**config.mk**
```make
export PLATFORM = ihp-sg13g2
export DESIGN_NAME = tx_receiver
export DESIGN_NICKNAME = d
export VERILOG_FILES = /design/src/rtl/crc_net_pkg.sv /design/src/rtl/crc16_serial.sv /design/src/rtl/tx_receiver.sv
export SDC_FILE = /design/constraint.sdc
export NUM_CORES = 1
export LEC_CHECK = 0
export BUFFER_PORTS_ARGS = -buffer_cell sg13g2_buf_2
export CORE_UTILIZATION = 50
export DETAILED_ROUTE_END_ITERATION = 10
export GPL_ROUTABILITY_DRIVEN = 0
export PLACE_DENSITY = 0.82
export RECOVER_POWER = 50
export SETUP_SLACK_MARGIN = 0.4
export SYNTH_ARGS = -nofsm -noshare
export SYNTH_HDL_FRONTEND = slang
export SYNTH_SLANG_ARGS = --single-unit
```
**constraint.sdc**
```tcl
create_clock -name clk -period 3.6 [get_ports clk]
set_clock_uncertainty 0.1 [all_clocks]
set_input_delay 0.18 -clock clk [delete_from_list [all_inputs] [get_ports clk]]
set_output_delay 0.18 -clock clk [all_outputs]
set_load 0.02 [all_outputs]
```
**src/rtl/crc_net_pkg.sv**
```systemverilog
// Shared constants for the CRC network link (transmitter and receiver),
// the receiver FSM state type and a one-bit CRC-16-CCITT step.
package crc_net_pkg;

   localparam int          PKT_W     = 136;
   localparam logic [7:0]  SYNC_BYTE = 8'hD5;
   localparam logic [15:0] CRC_POLY  = 16'h1021;
   localparam logic [15:0] CRC_INIT  = 16'hFFFF;
   // Lowest packet bit covered by the CRC; bits below it hold the CRC itself.
   localparam int          CRC_LO    = 16;

   typedef enum logic [2:0] {
      ST_IDLE,
      ST_START,
      ST_DATA,
      ST_STOP,
      ST_WAIT_HIGH
   } rx_state_e;

   // One MSB-first LFSR step: shift left, fold the polynomial in when the
   // bit leaving the register differs from the incoming data bit.
   function automatic logic [15:0] crc16_step(input logic [15:0] crc,
                                              input logic        din);
      logic fb;
      fb = crc[15] ^ din;
      return {crc[14:0], 1'b0} ^ (fb ? CRC_POLY : 16'h0000);
   endfunction

endpackage

```
**src/rtl/crc16_serial.sv**
```systemverilog
// Serial CRC-16-CCITT generator: one data bit per enabled clock.
// init reloads the seed and takes priority over en.
module crc16_serial
   import crc_net_pkg::*;
(
   input  logic        clk,
   input  logic        rst,
   input  logic        init,
   input  logic        en,
   input  logic        din,
   output logic [15:0] crc
);

   logic [15:0] r_crc;

   // CRC register: reseed on init, advance one bit on en.
   // NOTE: sequential state uses non-blocking assignments so every flop
   // samples the values that existed before the clock edge.
   always_ff @(posedge clk or posedge rst) begin
      if (rst) begin
         r_crc <= CRC_INIT;
      end else if (init) begin
         r_crc <= CRC_INIT;
      end else if (en) begin
         r_crc <= crc16_step(r_crc, din);
      end
   end

   assign crc = r_crc;

endmodule

```
**src/rtl/tx_receiver.sv**
```systemverilog
// Serial receiver for the CRC network link: synchronizes rx_line, samples
// one start bit, 136 data bits (MSB first) and a stop bit, then checks the
// sync byte and CRC-16 before strobing rx_valid.
// Optional macro RX_ERR_COUNT_EN adds the saturating err_count output.
module tx_receiver
   import crc_net_pkg::*;
#(
   parameter int BIT_CYCLES = 434
)(
   input  logic             clk,
   input  logic             rst,
   input  logic             rx_line,
   output logic [PKT_W-1:0] rx_packet,
   output logic             rx_valid,
   output logic             crc_ok,
   output logic             frame_err,
   output logic             rx_busy
`ifdef RX_ERR_COUNT_EN
   ,
   output logic [7:0]       err_count
`endif
);

   localparam int                BAUD_W   = $clog2(BIT_CYCLES);
   localparam logic [BAUD_W-1:0] HALF_M1  = BAUD_W'(BIT_CYCLES / 2 - 1);
   localparam logic [BAUD_W-1:0] FULL_M1  = BAUD_W'(BIT_CYCLES - 1);
   localparam logic [7:0]        LAST_BIT = 8'(PKT_W - 1);
   localparam logic [7:0]        CRC_BITS = 8'(PKT_W - CRC_LO);

   rx_state_e         r_state;
   rx_state_e         w_next_state;
   logic              r_sync1;
   logic              r_sync2;
   logic              r_sync3;
   logic              w_fall;
   logic [BAUD_W-1:0] r_baud;
   logic [7:0]        r_bit_cnt;
   logic [PKT_W-1:0]  r_shift;
   logic [PKT_W-1:0]  r_rx_packet;
   logic              r_rx_valid;
   logic              r_crc_ok;
   logic              r_frame_err;
   logic              w_tick;
   logic              w_start_frame;
   logic              w_shift_en;
   logic              w_crc_en;
   logic              w_accept;
   logic              w_reject;
   logic [15:0]       w_crc;

   // Two-flop synchronizer plus one history flop for falling-edge detection.
   // Reset to 1 so an idle-high line does not look like a start edge.
   always_ff @(posedge clk or posedge rst) begin
      if (rst) begin
         r_sync1 <= 1'b1;
         r_sync2 <= 1'b1;
         r_sync3 <= 1'b1;
      end else begin
         r_sync1 <= rx_line;
         r_sync2 <= r_sync1;
         r_sync3 <= r_sync2;
      end
   end

   assign w_fall = r_sync3 & ~r_sync2;

   // FSM state register.
   always_ff @(posedge clk or posedge rst) begin
      if (rst) begin
         r_state <= ST_IDLE;
      end else begin
         r_state <= w_next_state;
      end
   end

   // Next state and per-cycle control strobes; samples happen when the baud
   // counter reaches half a bit (START) or a full bit (DATA/STOP).
   // NOTE: every signal driven here gets a default first, so no path can
   // leave one unassigned and infer a latch.
   always_comb begin
      w_next_state  = r_state;
      w_tick        = 1'b0;
      w_start_frame = 1'b0;
      w_shift_en    = 1'b0;
      w_accept      = 1'b0;
      w_reject      = 1'b0;
      case (r_state)
         ST_IDLE: begin
            if (w_fall) begin
               w_start_frame = 1'b1;
               w_next_state  = ST_START;
            end
         end
         ST_START: begin
            w_tick = (r_baud == HALF_M1);
            if (w_tick) begin
               // A high line at mid start bit was only a glitch.
               w_next_state = r_sync2 ? ST_IDLE : ST_DATA;
            end
         end
         ST_DATA: begin
            w_tick = (r_baud == FULL_M1);
            if (w_tick) begin
               w_shift_en = 1'b1;
               if (r_bit_cnt == LAST_BIT) begin
                  w_next_state = ST_STOP;
               end
            end
         end
         ST_STOP: begin
            w_tick = (r_baud == FULL_M1);
            if (w_tick) begin
               if (r_sync2) begin
                  w_accept     = 1'b1;
                  w_next_state = ST_IDLE;
               end else begin
                  w_reject     = 1'b1;
                  w_next_state = ST_WAIT_HIGH;
               end
            end
         end
         ST_WAIT_HIGH: begin
            if (r_sync2) begin
               w_next_state = ST_IDLE;
            end
         end
         default: w_next_state = ST_IDLE;
      endcase
   end

   // Baud counter: restarts on the start edge and after every sample.
   always_ff @(posedge clk or posedge rst) begin
      if (rst) begin
         r_baud <= '0;
      end else if (w_start_frame || w_tick) begin
         r_baud <= '0;
      end else if (r_state == ST_START || r_state == ST_DATA ||
                   r_state == ST_STOP) begin
         r_baud <= r_baud + BAUD_W'(1);
      end
   end

   // Data bit counter: number of data bits sampled so far in this frame.
   always_ff @(posedge clk or posedge rst) begin
      if (rst) begin
         r_bit_cnt <= '0;
      end else if (w_start_frame) begin
         r_bit_cnt <= '0;
      end else if (w_shift_en) begin
         r_bit_cnt <= r_bit_cnt + 8'd1;
      end
   end

   // Deserializer: first received bit ends up in the MSB.
   // NOTE: the shift register is deliberately not reset; it is only read
   // after all 136 bits of the current frame have been shifted in.
   always_ff @(posedge clk) begin
      if (w_shift_en) begin
         r_shift <= {r_shift[PKT_W-2:0], r_sync2};
      end
   end

   // Only the sync byte and payload feed the CRC, not the trailing CRC field.
   assign w_crc_en = w_shift_en && (r_bit_cnt < CRC_BITS);

   crc16_serial u_crc (
      .clk  (clk),
      .rst  (rst),
      .init (w_start_frame),
      .en   (w_crc_en),
      .din  (r_sync2),
      .crc  (w_crc)
   );

   // Registered result strobes; packet and status only change on a good stop.
   always_ff @(posedge clk or posedge rst) begin
      if (rst) begin
         r_rx_packet <= '0;
         r_rx_valid  <= 1'b0;
         r_crc_ok    <= 1'b0;
         r_frame_err <= 1'b0;
      end else begin
         r_rx_valid  <= w_accept;
         r_frame_err <= w_reject;
         if (w_accept) begin
            r_rx_packet <= r_shift;
            r_crc_ok    <= (w_crc == r_shift[CRC_LO-1:0]) &&
                           (r_shift[PKT_W-1 -: 8] == SYNC_BYTE);
         end
      end
   end

   assign rx_packet = r_rx_packet;
   assign rx_valid  = r_rx_valid;
   assign crc_ok    = r_crc_ok;
   assign frame_err = r_frame_err;
   assign rx_busy   = (r_state != ST_IDLE);

`ifdef RX_ERR_COUNT_EN
   logic [7:0] r_err_count;

   // Error counter: bad stop bits plus frames that failed CRC/sync; sticks at 8'hFF.
   always_ff @(posedge clk or posedge rst) begin
      if (rst) begin
         r_err_count <= 8'h00;
      end else if ((r_frame_err || (r_rx_valid && !r_crc_ok)) &&
                   (r_err_count != 8'hFF)) begin
         r_err_count <= r_err_count + 8'h01;
      end
   end

   assign err_count = r_err_count;
`endif

endmodule

```
**ihp-sg13g2_excerpts/config.mk**
```make
# From ihp-sg13g2/config.mk (excerpt)
# The design's config.mk overrides what is set with ?=.
export DONT_USE_CELLS += \
sg13g2_lgcp_1 \
sg13g2_sighold \
sg13g2_slgcp_1 \
sg13g2_dfrbp_2
export IO_PLACER_V ?= Metal2
export IO_PLACER_H ?= Metal3
export MIN_ROUTING_LAYER    ?= Metal2
export MAX_ROUTING_LAYER    ?= Metal5
```
**ihp-sg13g2_excerpts/tech.lef**
```lef
# From ihp-sg13g2/lef/sg13g2_tech.lef (excerpt)
LAYER Metal2
  TYPE ROUTING ;
  DIRECTION VERTICAL ;
  PITCH 0.48 ;
  WIDTH 0.20 ;
END Metal2
LAYER Metal3
  TYPE ROUTING ;
  DIRECTION HORIZONTAL ;
  PITCH 0.42 ;
  WIDTH 0.20 ;
END Metal3
LAYER Metal4
  TYPE ROUTING ;
  DIRECTION VERTICAL ;
  PITCH 0.48 ;
  WIDTH 0.20 ;
END Metal4
LAYER Metal5
  TYPE ROUTING ;
  DIRECTION HORIZONTAL ;
  PITCH 0.42 ;
  WIDTH 0.20 ;
END Metal5
# From ihp-sg13g2/lef/sg13g2_stdcell.lef (excerpt)
SITE CoreSite
  CLASS CORE ;
  SIZE 0.48 BY 3.78 ;
END CoreSite
```
**ihp-sg13g2_excerpts/setRC.tcl**
```tcl
# From ihp-sg13g2/setRC.tcl (excerpt)
# kohm/um and pF/um, for estimates until the routed wires are extracted.
set_layer_rc -layer Metal2 -resistance 2.53519E-03 -capacitance 1.69121E-04
set_layer_rc -layer Metal3 -resistance 1.54329E-03 -capacitance 1.82832E-04
set_layer_rc -layer Metal4 -resistance 6.31424E-04 -capacitance 1.66454E-04
set_layer_rc -layer Metal5 -resistance 6.84051E-04 -capacitance 8.57431E-05
set_wire_rc -signal -resistance 2.07259E-03 -capacitance 1.73072E-04
set_wire_rc -clock -resistance 2.48603E-03 -capacitance 1.44812E-04
```
**ihp-sg13g2_excerpts/cells.lib**
```liberty
/* Parts of the Liberty data used for synthesis and timing (excerpt, values as in the source).
   Cells: for some kinds of gate, the type with the most instances after synthesis (run 1). It also
   covers part of the worst setup path after layout (run 1). Some of that path's arcs have their
   delay table, with only the index points near the path's slews and loads. Where several tables fit
   an arc's edges, the slowest sets its delay; tables that set no delay on this path are left out.
   Further tables are examples, with their first few index points only. Other cells, attributes and
   tables are omitted. */
/* ihp-sg13g2/lib/sg13g2_stdcell_typ_1p20V_25C.lib */
library (sg13g2_stdcell_typ_1p20V_25C) {
  delay_model : table_lookup;
  capacitive_load_unit (1,pf);
  leakage_power_unit : "1pW";
  time_unit : "1ns";
  voltage_unit : "1V";
  nom_temperature : 25;
  nom_voltage : 1.2;
  operating_conditions (sg13g2_stdcell_typ_1p20V_25C) {
    process : 1;
    temperature : 25;
    voltage : 1.2;
  }
  lu_table_template (TIMING_DELAY_7x7ds1) {
    variable_1 : input_net_transition;
    variable_2 : total_output_net_capacitance;
  }
  power_lut_template (passive_POWER_7x1ds1) {
    variable_1 : input_transition_time;
  }
  cell (sg13g2_buf_2) {
    area : 9.072;
    pin (X) {
      direction : "output";
      function : "A";
      max_capacitance : 0.6;
      timing () {
        related_pin : "A";
        timing_sense : positive_unate;
        timing_type : combinational;
        cell_fall (TIMING_DELAY_7x7ds1) {
          index_1 ("0.3294, 0.6408, 1.263");
          index_2 ("0.001, 0.0468");
          values ( \
            "0.154834, 0.224317", \
            "0.200369, 0.278554", \
            "0.25536, 0.348347" \
          );
        }
      }
    }
    pin (A) {
      direction : "input";
      capacitance : 0.00261926;
      rise_capacitance : 0.002663;
      fall_capacitance : 0.00257552;
    }
  }
  cell (sg13g2_dfrbpq_1) {
    area : 48.9888;
    cell_leakage_power : 510.516;
    pin (Q) {
      direction : "output";
      function : "IQ";
      max_capacitance : 0.3;
      timing () {
        related_pin : "CLK";
        timing_sense : non_unate;
        timing_type : rising_edge;
        cell_rise (TIMING_DELAY_7x7ds1) {
          index_1 ("0.0186, 0.0966, 0.174");
          index_2 ("0.0234, 0.039, 0.0648");
          values ( \
            "0.221556, 0.264872, 0.336742", \
            "0.259702, 0.303134, 0.374646", \
            "0.28525, 0.328671, 0.400172" \
          );
        }
      }
    }
    pin (CLK) {
      direction : "input";
      capacitance : 0.00276968;
      rise_capacitance : 0.00296935;
      fall_capacitance : 0.00253673;
      internal_power () {
        rise_power (passive_POWER_7x1ds1) {
          index_1 ("0.0186, 0.0966, 0.174");
          values ( \
            "0.0110468, 0.0106605, 0.0106869" \
          );
        }
      }
    }
    pin (D) {
      direction : "input";
      capacitance : 0.00141962;
      rise_capacitance : 0.00140953;
      fall_capacitance : 0.00142972;
    }
    pin (RESET_B) {
      direction : "input";
      capacitance : 0.00508666;
      rise_capacitance : 0.00509659;
      fall_capacitance : 0.00507838;
    }
    ff (IQ,IQN) {
      clear : "RESET_B'";
      clocked_on : "CLK";
      next_state : "D";
    }
  }
  cell (sg13g2_mux2_1) {
    area : 18.144;
    cell_leakage_power : 246.339;
    pin (X) {
      direction : "output";
      function : "(!S*A0)+(S*A1)";
      max_capacitance : 0.3;
      timing () {
        related_pin : "S";
        timing_sense : negative_unate;
        timing_type : combinational;
        when : "(A0 * !A1)";
        cell_rise (TIMING_DELAY_7x7ds1) {
          index_1 ("0.0966, 0.174");
          index_2 ("0.001, 0.0234");
          values ( \
            "0.148863, 0.218209", \
            "0.169573, 0.238893" \
          );
        }
      }
    }
    pin (A0) {
      direction : "input";
      capacitance : 0.00278055;
      rise_capacitance : 0.00282301;
      fall_capacitance : 0.00273808;
    }
    pin (A1) {
      direction : "input";
      capacitance : 0.00288461;
      rise_capacitance : 0.0029269;
      fall_capacitance : 0.00284232;
    }
    pin (S) {
      direction : "input";
      capacitance : 0.00505031;
      rise_capacitance : 0.00509659;
      fall_capacitance : 0.00500403;
    }
  }
  cell (sg13g2_nand2_1) {
    area : 7.2576;
    cell_leakage_power : 81.2456;
    pin (Y) {
      direction : "output";
      function : "!(A*B)";
      max_capacitance : 0.3;
    }
    pin (A) {
      direction : "input";
      capacitance : 0.00288593;
      rise_capacitance : 0.00292764;
      fall_capacitance : 0.00284422;
    }
    pin (B) {
      direction : "input";
      capacitance : 0.00297812;
      rise_capacitance : 0.00309603;
      fall_capacitance : 0.0028602;
    }
  }
  cell (sg13g2_nand3b_1) {
    area : 12.7008;
    pin (Y) {
      direction : "output";
      function : "!(!A_N*B*C)";
      max_capacitance : 0.3;
      timing () {
        related_pin : "B";
        timing_sense : negative_unate;
        timing_type : combinational;
        cell_fall (TIMING_DELAY_7x7ds1) {
          index_1 ("0.0966, 0.174");
          index_2 ("0.001, 0.0234, 0.039");
          values ( \
            "0.0810279, 0.225939, 0.319727", \
            "0.0980159, 0.25704, 0.352557" \
          );
        }
      }
    }
    pin (A_N) {
      direction : "input";
      capacitance : 0.00222256;
      rise_capacitance : 0.00225252;
      fall_capacitance : 0.00219259;
    }
    pin (B) {
      direction : "input";
      capacitance : 0.00297309;
      rise_capacitance : 0.00307879;
      fall_capacitance : 0.00286738;
    }
    pin (C) {
      direction : "input";
      capacitance : 0.00298984;
      rise_capacitance : 0.00311115;
      fall_capacitance : 0.00286853;
    }
  }
  cell (sg13g2_nor4_1) {
    area : 10.8864;
    pin (Y) {
      direction : "output";
      function : "!(A+B+C+D)";
      max_capacitance : 0.3;
      timing () {
        related_pin : "D";
        timing_sense : negative_unate;
        timing_type : combinational;
        cell_rise (TIMING_DELAY_7x7ds1) {
          index_1 ("0.0966, 0.174");
          index_2 ("0.0234, 0.039, 0.0648");
          values ( \
            "0.36616, 0.550425, 0.854404", \
            "0.393262, 0.577371, 0.881373" \
          );
        }
      }
    }
    pin (A) {
      direction : "input";
      capacitance : 0.00298675;
      rise_capacitance : 0.0029524;
      fall_capacitance : 0.00302109;
    }
    pin (B) {
      direction : "input";
      capacitance : 0.003003;
      rise_capacitance : 0.00299387;
      fall_capacitance : 0.00301212;
    }
    pin (C) {
      direction : "input";
      capacitance : 0.00297233;
      rise_capacitance : 0.00298617;
      fall_capacitance : 0.00295848;
    }
    pin (D) {
      direction : "input";
      capacitance : 0.00283259;
      rise_capacitance : 0.00292446;
      fall_capacitance : 0.00274073;
    }
  }
}
```
== Use of the excerpt's cells after synthesis (run 1) ==
Cells by type
  dfrbpq_1: count 314, total area 15382.5 sq um
  mux2_1: count 271, total area 4917.0 sq um
  nand2_1: count 26, total area 188.7 sq um
  nor4_1: count 7, total area 76.2 sq um
  buf_2: count 4, total area 36.3 sq um
  nand3b_1: count 2, total area 25.4 sq um
  other types (23): count 205, total area 2260.7 sq um
  all cells: count 829, total area 22886.8 sq um

== Cell delays on the worst setup path of the routed design (run 1) ==
Extracted parasitics: loads include the wires, and delays are computed at the effective capacitance, not at the whole load.
Start of the path
  path kind: reg2reg
  clock arrival at the launching flip-flop: 0.2977 ns
Arc by arc
  dfrbpq_1: pins CLK to Q, edges rise to rise, wire delay to the input 0.0000 ns, input transition 0.0262 ns, fanout 7, output load 0.0299 pF, arc delay 0.2431 ns, output arrival 0.5408 ns
  nand3b_1: pins B to Y, edges rise to fall, wire delay to the input 0.0004 ns, input transition 0.1269 ns, fanout 3, output load 0.0111 pF, arc delay 0.1555 ns, output arrival 0.6968 ns
  nor4_1: pins D to Y, edges fall to rise, wire delay to the input 0.0001 ns, input transition 0.1223 ns, fanout 8, output load 0.0332 pF, arc delay 0.4910 ns, output arrival 1.1879 ns
  nand4_1: pins D to Y, edges rise to fall, wire delay to the input 0.0003 ns, input transition 0.5906 ns, fanout 7, output load 0.0543 pF, arc delay 0.6697 ns, output arrival 1.8578 ns
  buf_2: pins A to X, edges fall to fall, wire delay to the input 0.0010 ns, input transition 0.6302 ns, fanout 6, output load 0.0423 pF, arc delay 0.2682 ns, output arrival 2.1270 ns
  buf_1: pins A to X, edges fall to fall, wire delay to the input 0.0008 ns, input transition 0.0938 ns, fanout 7, output load 0.0477 pF, arc delay 0.1946 ns, output arrival 2.3225 ns
  buf_1: pins A to X, edges fall to fall, wire delay to the input 0.0011 ns, input transition 0.1524 ns, fanout 8, output load 0.0514 pF, arc delay 0.2196 ns, output arrival 2.5431 ns
  mux2_1: pins S to X, edges fall to rise, wire delay to the input 0.0010 ns, input transition 0.1638 ns, fanout 1, output load 0.0046 pF, arc delay 0.1781 ns, output arrival 2.7222 ns
End of the path
  arrival time: 2.7222 ns
  required time: 3.6746 ns
  setup slack: 0.9523 ns

==> flow_summary.toml, run 1 <==
[place]
place_area_mm2 = 0.0251
hpwlAfterDp_um = 25100
dp.cells = 1144
portBuffers = 142

[clocking]
cts_sinks = 314
path_clk_slew_ns = 0.03
clk_latency_ns = 0.30
cts_tree = "done"
cts_root_buf = "buf_8"
cts_htree_levels = 3
cts-buffers-inserted = 49
clk_path_buf_depth = 3

[synthesis]
yosysTopAreaCellShare_pct = 67.2
synth_compound_area_share_pct = 1.32
seq_area_frac_synth_pct = 67.2
syn_area_mm2 = 0.0229
ys_types = 29
yosysTopAreaCell = "dfrbpq_1"
syn_area_per_cell_um2 = 27.6
synth_area_leaders = "dfrbpq_1 (67%), mux2_1 (21%), buf_8 (1.4%)"
yosys.area_share.simple_pct = 4.54
synthCells = 829
synth_comb_area_leader = "multiplexers"
ys_warn_count = 1
synthXorXnorAreaFrac_pct = 2.03
yosys-mux-area-fraction_pct = 21.5
ys_seq_elements = 314

[floorplanning]
core_area_mm2 = 0.0452
fp.dieArea_mm2 = 0.0620
fp.dieW_um = 249
ioPinCount = 143
start_util_pct = 50.6
die_h_um = 249
rows = 56
taps = 0

[cells_and_area]
drive_above_1_share_pct = 4.52
antenna_cells = 0
final-instance-count-excl-fill = 1195
layout_common_cells = "dfrbpq_1 (314), mux2_1 (271), buf_1 (225)"
final-seq-area_mm2 = 0.0154
final_util_pct = 59.5
nFillCells = 2165
area.growth.synth_to_final_pct = 17.6
final_area_mm2 = 0.0269
nets = 1199
final_common_cell = "dfrbpq_1"
multiInputGateArea_mm2 = 0.00671

[timing]
maxSlewViolCount = 0
max_freq_mhz = 378
period_share_pct = 73.5
finalCriticalPeriod_ns = 2.65
finalSetupViolations = 0
slew_headroom_pct = 69.3
final-hold-violation-count = 0
fin_tns_setup_ns = 0
rsz0062_at_grt = "false"
drv_fanout = 0
worst_pin_slew_ns = 0.770

[worst_setup_path]
regToRegSetupSlack_ns = 0.95
endpoint_kind = "flip-flop"
crit_path_max_incr_delay_ns = 0.67
worst-endpoint-required_ns = 3.67
worst_path_most_repeated_cell = "buf_1"
crit_buf_inv = 3
cp-start-kind = "flip-flop"
critPathMaxFanout = 8
critPathLaunch = "r_baud[5]"
slowest_stage = "nand4_1"
worstSetupPathType = "reg -> reg"
cp_top_family = "simple AND/OR/NAND/NOR gates"
arrival_ns = 2.72
crit_chain = "nand3b_1, nor4_1, nand4_1, buf_2, buf_1, buf_1, mux2_1"
rr_startpoint = "r_baud[5]"

[power_and_ir_drop]
totalPowerFinal_mw = 7.71
p_leak_nw = 1330
max-vdd-ir-drop_mv = 3.50
power_density_mw_per_mm2 = 286

[route]
routedWlPerCell_um = 27.7
drtIter0Drc = 281
ant_nets = 0
drt_pass1_iterations = 4
drcViolationCount = 0
routed_wl_um = 33200
vias_per_cell = 5.75
vias = 6869

[worst_hold_path]
worst_hold_path_type = "reg -> reg"
hp-start = "r_sync1"

[global_route]
grt_antenna_before_repair = 0
grt-ovfl-total = 0
grt_pass1_vias = 7565
grt_pass1_wl_um = 52200
grt_start_max_net_pins = 9
track_usage_pct = 7.08

[job]
cap_violations = 0

[run_status]
status = "finished clean"
-- area by class of cell --
class / count / share of cell area, %
clock buffers: 50 / 7.70
flip-flops and latches: 314 / 57.1
inverters: 15 / 0.303
repair buffers: 230 / 6.26
tie cells: 136 / 3.67
multi-input cells: 450 / 24.9
-- per-stage QoR --
stage,setup slack [ns],hold slack [ns]
floorplan,1.57,0.0836
global placement,1.25,0.0855
detailed placement,1.16,0.0900
CTS,1.16,0.0429
global route,0.688,0.0961
finish,0.952,0.0881
-- cells by family (layout without fill, tap and decap cells) --
logic type / after synthesis / in the layout
mux: 271 / 271
other cells: 1 / 136
compound gates: 33 / 33
buf+inv: 64 / 295
simple gates: 114 / 114
flops: 314 / 314
xor+xnor: 32 / 32
-- sequential cells by signal, indices dropped and copies added, names as in the netlist --
| register | flops |
|---|---|
| crc_ok | 1 |
| frame_err | 1 |
| r_baud | 9 |
| r_bit_cnt | 8 |
| r_shift | 136 |
| r_state | 3 |
| r_sync1 | 1 |
| r_sync2 | 1 |
| r_sync3 | 1 |
| rx_packet | 136 |
| rx_valid | 1 |
| u_crc.crc | 16 |
-- per-layer routing --
metal	track usage (%)	vias up	part of all wire (%)	routed length [um]
Metal1	-	3764	-	-
Metal3	11.6	56	45	15000
Metal2	17.3	3044	54	18000
Metal4	0	5	0.53	175
Metal5	0	-	0.045	15
-- repair_timing --
item                                   CTS  global route
endpoints found under the hold margin    1             0
setup buffers                            0             0
resized for setup                        0             0
hold buffers                             1             0
-- synth_stat cells --
cell,count
mux2_1,271
buf_8,14
buf_2,4
nand2b_1,5
nand3b_1,2
nand3_1,18
and2_1,4
nand2_1,26
inv_1,15
o21ai_1,19
dfrbpq_1,314
nand4_1,12
and3_1,2
xor2_1,14
nor3_1,8
or2_1,1
or3_1,4
buf_1,17
nor2_1,19
a21oi_1,13
and4_1,1
or4_1,1
nor4_2,1
a22oi_1,1
xnor2_1,18
nor4_1,7
nor2b_1,3
tiehi,1
buf_4,14
-- where the power goes --
group | switching (mW) | total [mW] | internal, mW
Combinational | 0.0795 | 0.122 | 0.0428
Sequential | 0.0287 | 4.81 | 4.78
Clock | 0.947 | 2.78 | 1.83
Total | 1.06 | 7.71 | 6.65
-- worst paths after layout --
kind / to / cells after the start
max: rx_packet[47] / 7
min: r_sync2 / 0
max reg2reg: rx_packet[47] / 7
min reg2reg: r_sync2 / 0
max in group asynchronous: rx_packet[127] / 6
min in group asynchronous: rx_packet[49] / 2
Power figures use the tool's default switching activity.
==> inputs of run 2 (changes only) <==
==> constraint.sdc (replaced) <==
create_clock -name clk -period 2.2 [get_ports clk]
set_clock_uncertainty 0.1 [all_clocks]
set_input_delay 0.11 -clock clk [delete_from_list [all_inputs] [get_ports clk]]
set_output_delay 0.11 -clock clk [all_outputs]
set_load 0.02 [all_outputs]
==> run 2 against run 1 <==
Against the previous run:
- die area unchanged
- power grew 64%
- critical path depth rose by 1
- sequential power rose by 64%
- final area grew 0.71%
- register-to-register slack worse by 0.43 ns
- via count increased by 0.87%
- sequential cell count is the same
- critical path type unchanged
- combinational power grew 67%
- setup slack lost 0.43 ns
==> flow_summary.toml, run 2 (synthesized netlist as in run 1, its figures left out) <==
[clocking]
cts_sinks = 314
cts_root_buf = "buf_8"
clk_path_buf_depth = 3
path_clk_slew_ns = 0.03
cts_htree_levels = 3
cts_tree = "done"
cts-buffers-inserted = 49
clk_latency_ns = 0.30

[worst_setup_path]
cp-start-kind = "flip-flop"
arrival_ns = 1.76
worstSetupPathType = "reg -> reg"
rr_worst_depth = 8
critPathMaxFanout = 7
endpoint_kind = "flip-flop"
worst-endpoint-required_ns = 2.28

[power_and_ir_drop]
power_density_mw_per_mm2 = 466
max-vdd-ir-drop_mv = 8.45
totalPowerFinal_mw = 12.6
p_leak_nw = 1330

[cells_and_area]
antenna_cells = 0
final_common_cell = "dfrbpq_1"
drive_above_1_share_pct = 6.78
nets = 1213
layout_common_cells = "dfrbpq_1 (314), mux2_1 (271), buf_1 (213)"
area.growth.synth_to_final_pct = 18.5

[floorplanning]
core_area_mm2 = 0.0452
ioPinCount = 143
fp.dieArea_mm2 = 0.0620
die_h_um = 249
fp.dieW_um = 249
start_util_pct = 50.6
taps = 0
rows = 56

[global_route]
grt_pass1_vias = 7570
track_usage_pct = 7.16
grt-ovfl-total = 0
grt_pass1_wl_um = 52800
grt_antenna_before_repair = 0
grt_start_max_net_pins = 9

[timing]
worst_pin_slew_ns = 0.395
setup_ws_ns = 0.522
period_share_pct = 76.3
max_freq_mhz = 596
finalCriticalPeriod_ns = 1.68
finalSetupViolations = 0
final-hold-violation-count = 0
slew_headroom_pct = 84.2
rsz0062_at_grt = "false"
fin_tns_setup_ns = 0
maxSlewViolCount = 0
drv_fanout = 0

[place]
preCtsSetupSlack_ns = 0.277
hpwlAfterDp_um = 25100
portBuffers = 142

[route]
vias_per_cell = 5.73
drtIter0Drc = 261
highest_layer = "Metal4"
ant_nets = 0
drt-metal2-wl_um = 18000
routedWlPerCell_um = 27.8
drt_pass1_iterations = 4
drcViolationCount = 0
wl_metal4_um = 371
vias = 6929
wl_metal3_um = 15200
routed_wl_um = 33600

[worst_hold_path]
holdPathStages = 0
worst_hold_path_type = "reg -> reg"

[run_status]
status = "finished clean"

[job]
cap_violations = 0
## run 2: cell count changes in the layout (fill, tap and decap cells not counted), sizes merged
cell	before	now
buf	279	293
## run 2: worst paths after layout
kind / start / slack [ns] / to
min reg2reg: r_sync1 / 0.1 / r_sync2
max in group asynchronous: rst / 1.14 / rx_packet[26]
min: r_sync1 / 0.1 / r_sync2
min in group asynchronous: rst / 0.30 / r_bit_cnt[3]
max: r_baud[3] / 0.52 / r_shift[126]
max reg2reg: r_baud[3] / 0.52 / r_shift[126]
## run 2: layout make-up
class	count	area, um2
inverters	15	81.6
repair buffers	244	1860
tie cells	136	987
flip-flops and latches	314	15400
multi-input cells	450	6730
fillers	2131	18100
clock buffers	50	2070
## run 2: worst max-delay path, stage by stage, from the launching register on
cell and delay, ns:
dfrbpq_1 0.21, nand3b_1 0.19, nor4_2 0.20, buf_1 0.12, nand3_1 0.13, buf_4 0.13
buf_1 0.15, buf_2 0.16, mux2_1 0.16
## run 2: where the power goes
part           switching (mW)  internal [mW]
clock network            1.56           3.00
registers              0.0504           7.82
logic                   0.133         0.0704
total                    1.75           10.9
## run 2: layer usage
metal	vias up	global-route usage, %
Metal4	0	0
Metal3	71	11.6
Metal5	-	0
Metal1	3784	-
Metal2	3074	17.6
## run 2: repair_timing
item,CTS,global route
setup endpoints to repair,126,151
hold buffers,1,0
pin swaps,1,2
resized for setup,0,21
setup buffers,3,1
endpoints found under the hold margin,1,0
## run 2: per-stage QoR
| stage | hold WS [ns] | util [%] | area [um2] | std cells |
|---|---|---|---|---|
| global route | 0.108 | 60.0 | 27100 | 1209 |
| floorplan | 0.0608 | - | 23900 | 964 |
| finish | 0.0961 | 60.0 | 27100 | 1209 |
| CTS | 0.0970 | 60.4 | 27300 | 1208 |
| detailed placement | 0.0863 | 55.7 | 25200 | 1154 |
| global placement | 0.0861 | 55.7 | 25200 | 1154 |
==> inputs of run 3 (changes only) <==
==> constraint.sdc (replaced) <==
create_clock -name clk -period 1.4 [get_ports clk]
set_clock_uncertainty 0.1 [all_clocks]
set_input_delay 0.07 -clock clk [delete_from_list [all_inputs] [get_ports clk]]
set_output_delay 0.07 -clock clk [all_outputs]
set_load 0.02 [all_outputs]
==> run 3 against run 2 <==
Against the previous run:
- the run now ends with negative setup slack unresolved
- sequential share of layout area is 5.8 points lower
- non-clock buffer count is 68 higher
- register-to-register slack worse by 0.64 ns
- setup slack worse by 0.64 ns
- hold slack worse by 0.0041 ns
==> flow_summary.toml, run 3 (synthesized netlist as in run 1, its figures left out) <==
[clocking]
cts-buffers-inserted = 49
cts_htree_levels = 3
clk_path_buf_depth = 3
clk_latency_ns = 0.30
cts_root_buf = "buf_8"
cts_sinks = 314
cts_tree = "done"
path_clk_slew_ns = 0.02

[worst_hold_path]
worst_hold_path_type = "reg -> reg"

[floorplanning]
start_util_pct = 50.6
ioPinCount = 143
rows = 56
die_h_um = 249
core_area_mm2 = 0.0452
fp.dieArea_mm2 = 0.0620
taps = 0
fp.dieW_um = 249

[cells_and_area]
area.growth.synth_to_final_pct = 32.1
drive_above_1_share_pct = 16.5
antenna_cells = 0
final_common_cell = "dfrbpq_1"
nets = 1281
layout_common_cells = "dfrbpq_1 (308), mux2_1 (271), buf_1 (201)"

[timing]
maxSlewViolCount = 0
final-hold-violation-count = 0
slew_headroom_pct = 89.2
setup_ws_ns = -0.115
finalSetupViolations = 272
rsz0062_at_grt = "true"
hold_ws_ns = 0.0920
worst_pin_slew_ns = 0.271
fin_tns_setup_ns = -13.11
period_share_pct = 108
max_freq_mhz = 660
drv_fanout = 0
finalCriticalPeriod_ns = 1.51

[place]
hpwlAfterDp_um = 25400
preCtsSetupSlack_ns = -0.0600
portBuffers = 142

[global_route]
track_usage_pct = 7.47
grt_pass1_wl_um = 54800
grt_antenna_before_repair = 0
grt_start_max_net_pins = 9
grt_pass1_vias = 7832
grt-ovfl-total = 0

[route]
highest_layer = "Metal4"
wl_metal3_um = 16000
drtIter0Drc = 374
vias_per_cell = 5.74
drcViolationCount = 0
wl_metal4_um = 669
routedWlPerCell_um = 29.4
ant_nets = 0
routed_wl_um = 37500
vias = 7335
drt_pass1_iterations = 4
drt-metal2-wl_um = 20800

[worst_setup_path]
cp-start-kind = "flip-flop"
arrival_ns = 1.59
worst-endpoint-required_ns = 1.48
worstSetupPathType = "reg -> reg"
endpoint_kind = "flip-flop"
critPathMaxFanout = 8

[power_and_ir_drop]
p_leak_nw = 1220
power_density_mw_per_mm2 = 665
totalPowerFinal_mw = 20.1
max-vdd-ir-drop_mv = 17.2

[job]
cap_violations = 0

[run_status]
status = "complete, but fails checks"
violations = "negative setup slack"
## run 3: final timing paths
check                           from             to  slack, ns  cells after the start
hold / removal               r_sync1        r_sync2       0.09                      0
hold reg to reg              r_sync1        r_sync2       0.09                      0
max in group asynchronous        rst  rx_packet[83]       0.12                      5
setup reg to reg           r_baud[8]  rx_packet[35]      -0.11                      8
min in group asynchronous        rst     r_state[2]       0.61                      4
setup / recovery           r_baud[8]  rx_packet[35]      -0.11                      8
## run 3: routing by layer
layer	vias up	GRT usage, %
Metal1	3938	-
Metal2	3302	18.5
Metal3	95	11.8
Metal4	0	0.274
Metal5	-	0
## run 3: worst max-delay path, cell delays in order (launching register included)
cell and delay (ns):
dfrbpq_1 0.19, nand3b_1 0.17, nor4_2 0.22, nand4_1 0.17
buf_2 0.14, buf_16 0.09, buf_16 0.09, buf_16 0.08
mux2_1 0.14
## run 3: what timing repair did
item                                    4_1_cts  5_1_grt
setup buffers                                20       26
resized for setup                            91      131
pin swaps                                    23       11
hold buffers                                  2        0
endpoints found under the hold margin         2        0
endpoints found under the setup margin      312      320
## run 3: metrics by stage
| step | area [um2] | utilization [%] | instances |
|---|---|---|---|
| 6_report | 30200 | 66.8 | 1277 |
| 5_1_grt | 30200 | 66.8 | 1277 |
| 4_1_cts | 28600 | 63.3 | 1251 |
| 3_5_place_dp | 25800 | 57.0 | 1179 |
| 3_3_place_gp | 25800 | 57.0 | 1179 |
| 2_1_floorplan | 24500 | - | 964 |
## run 3: final cells by class
type                            count  area (um2)
Fill cell                        1853       15000
Multi-Input combinational cell    450        6930
Inverter                           15        83.5
Clock buffer                       50        2070
Timing Repair Buffer              312        4760
Sequential cell                   314       15400
Tie cell                          136         987
## run 3: power by group
group / internal, mW / switching, mW / total [mW]
Clock: 4.71 / 2.47 / 7.18
Sequential: 12.3 / 0.0481 / 12.3
Combinational: 0.240 / 0.331 / 0.571
Total: 17.2 / 2.85 / 20.1
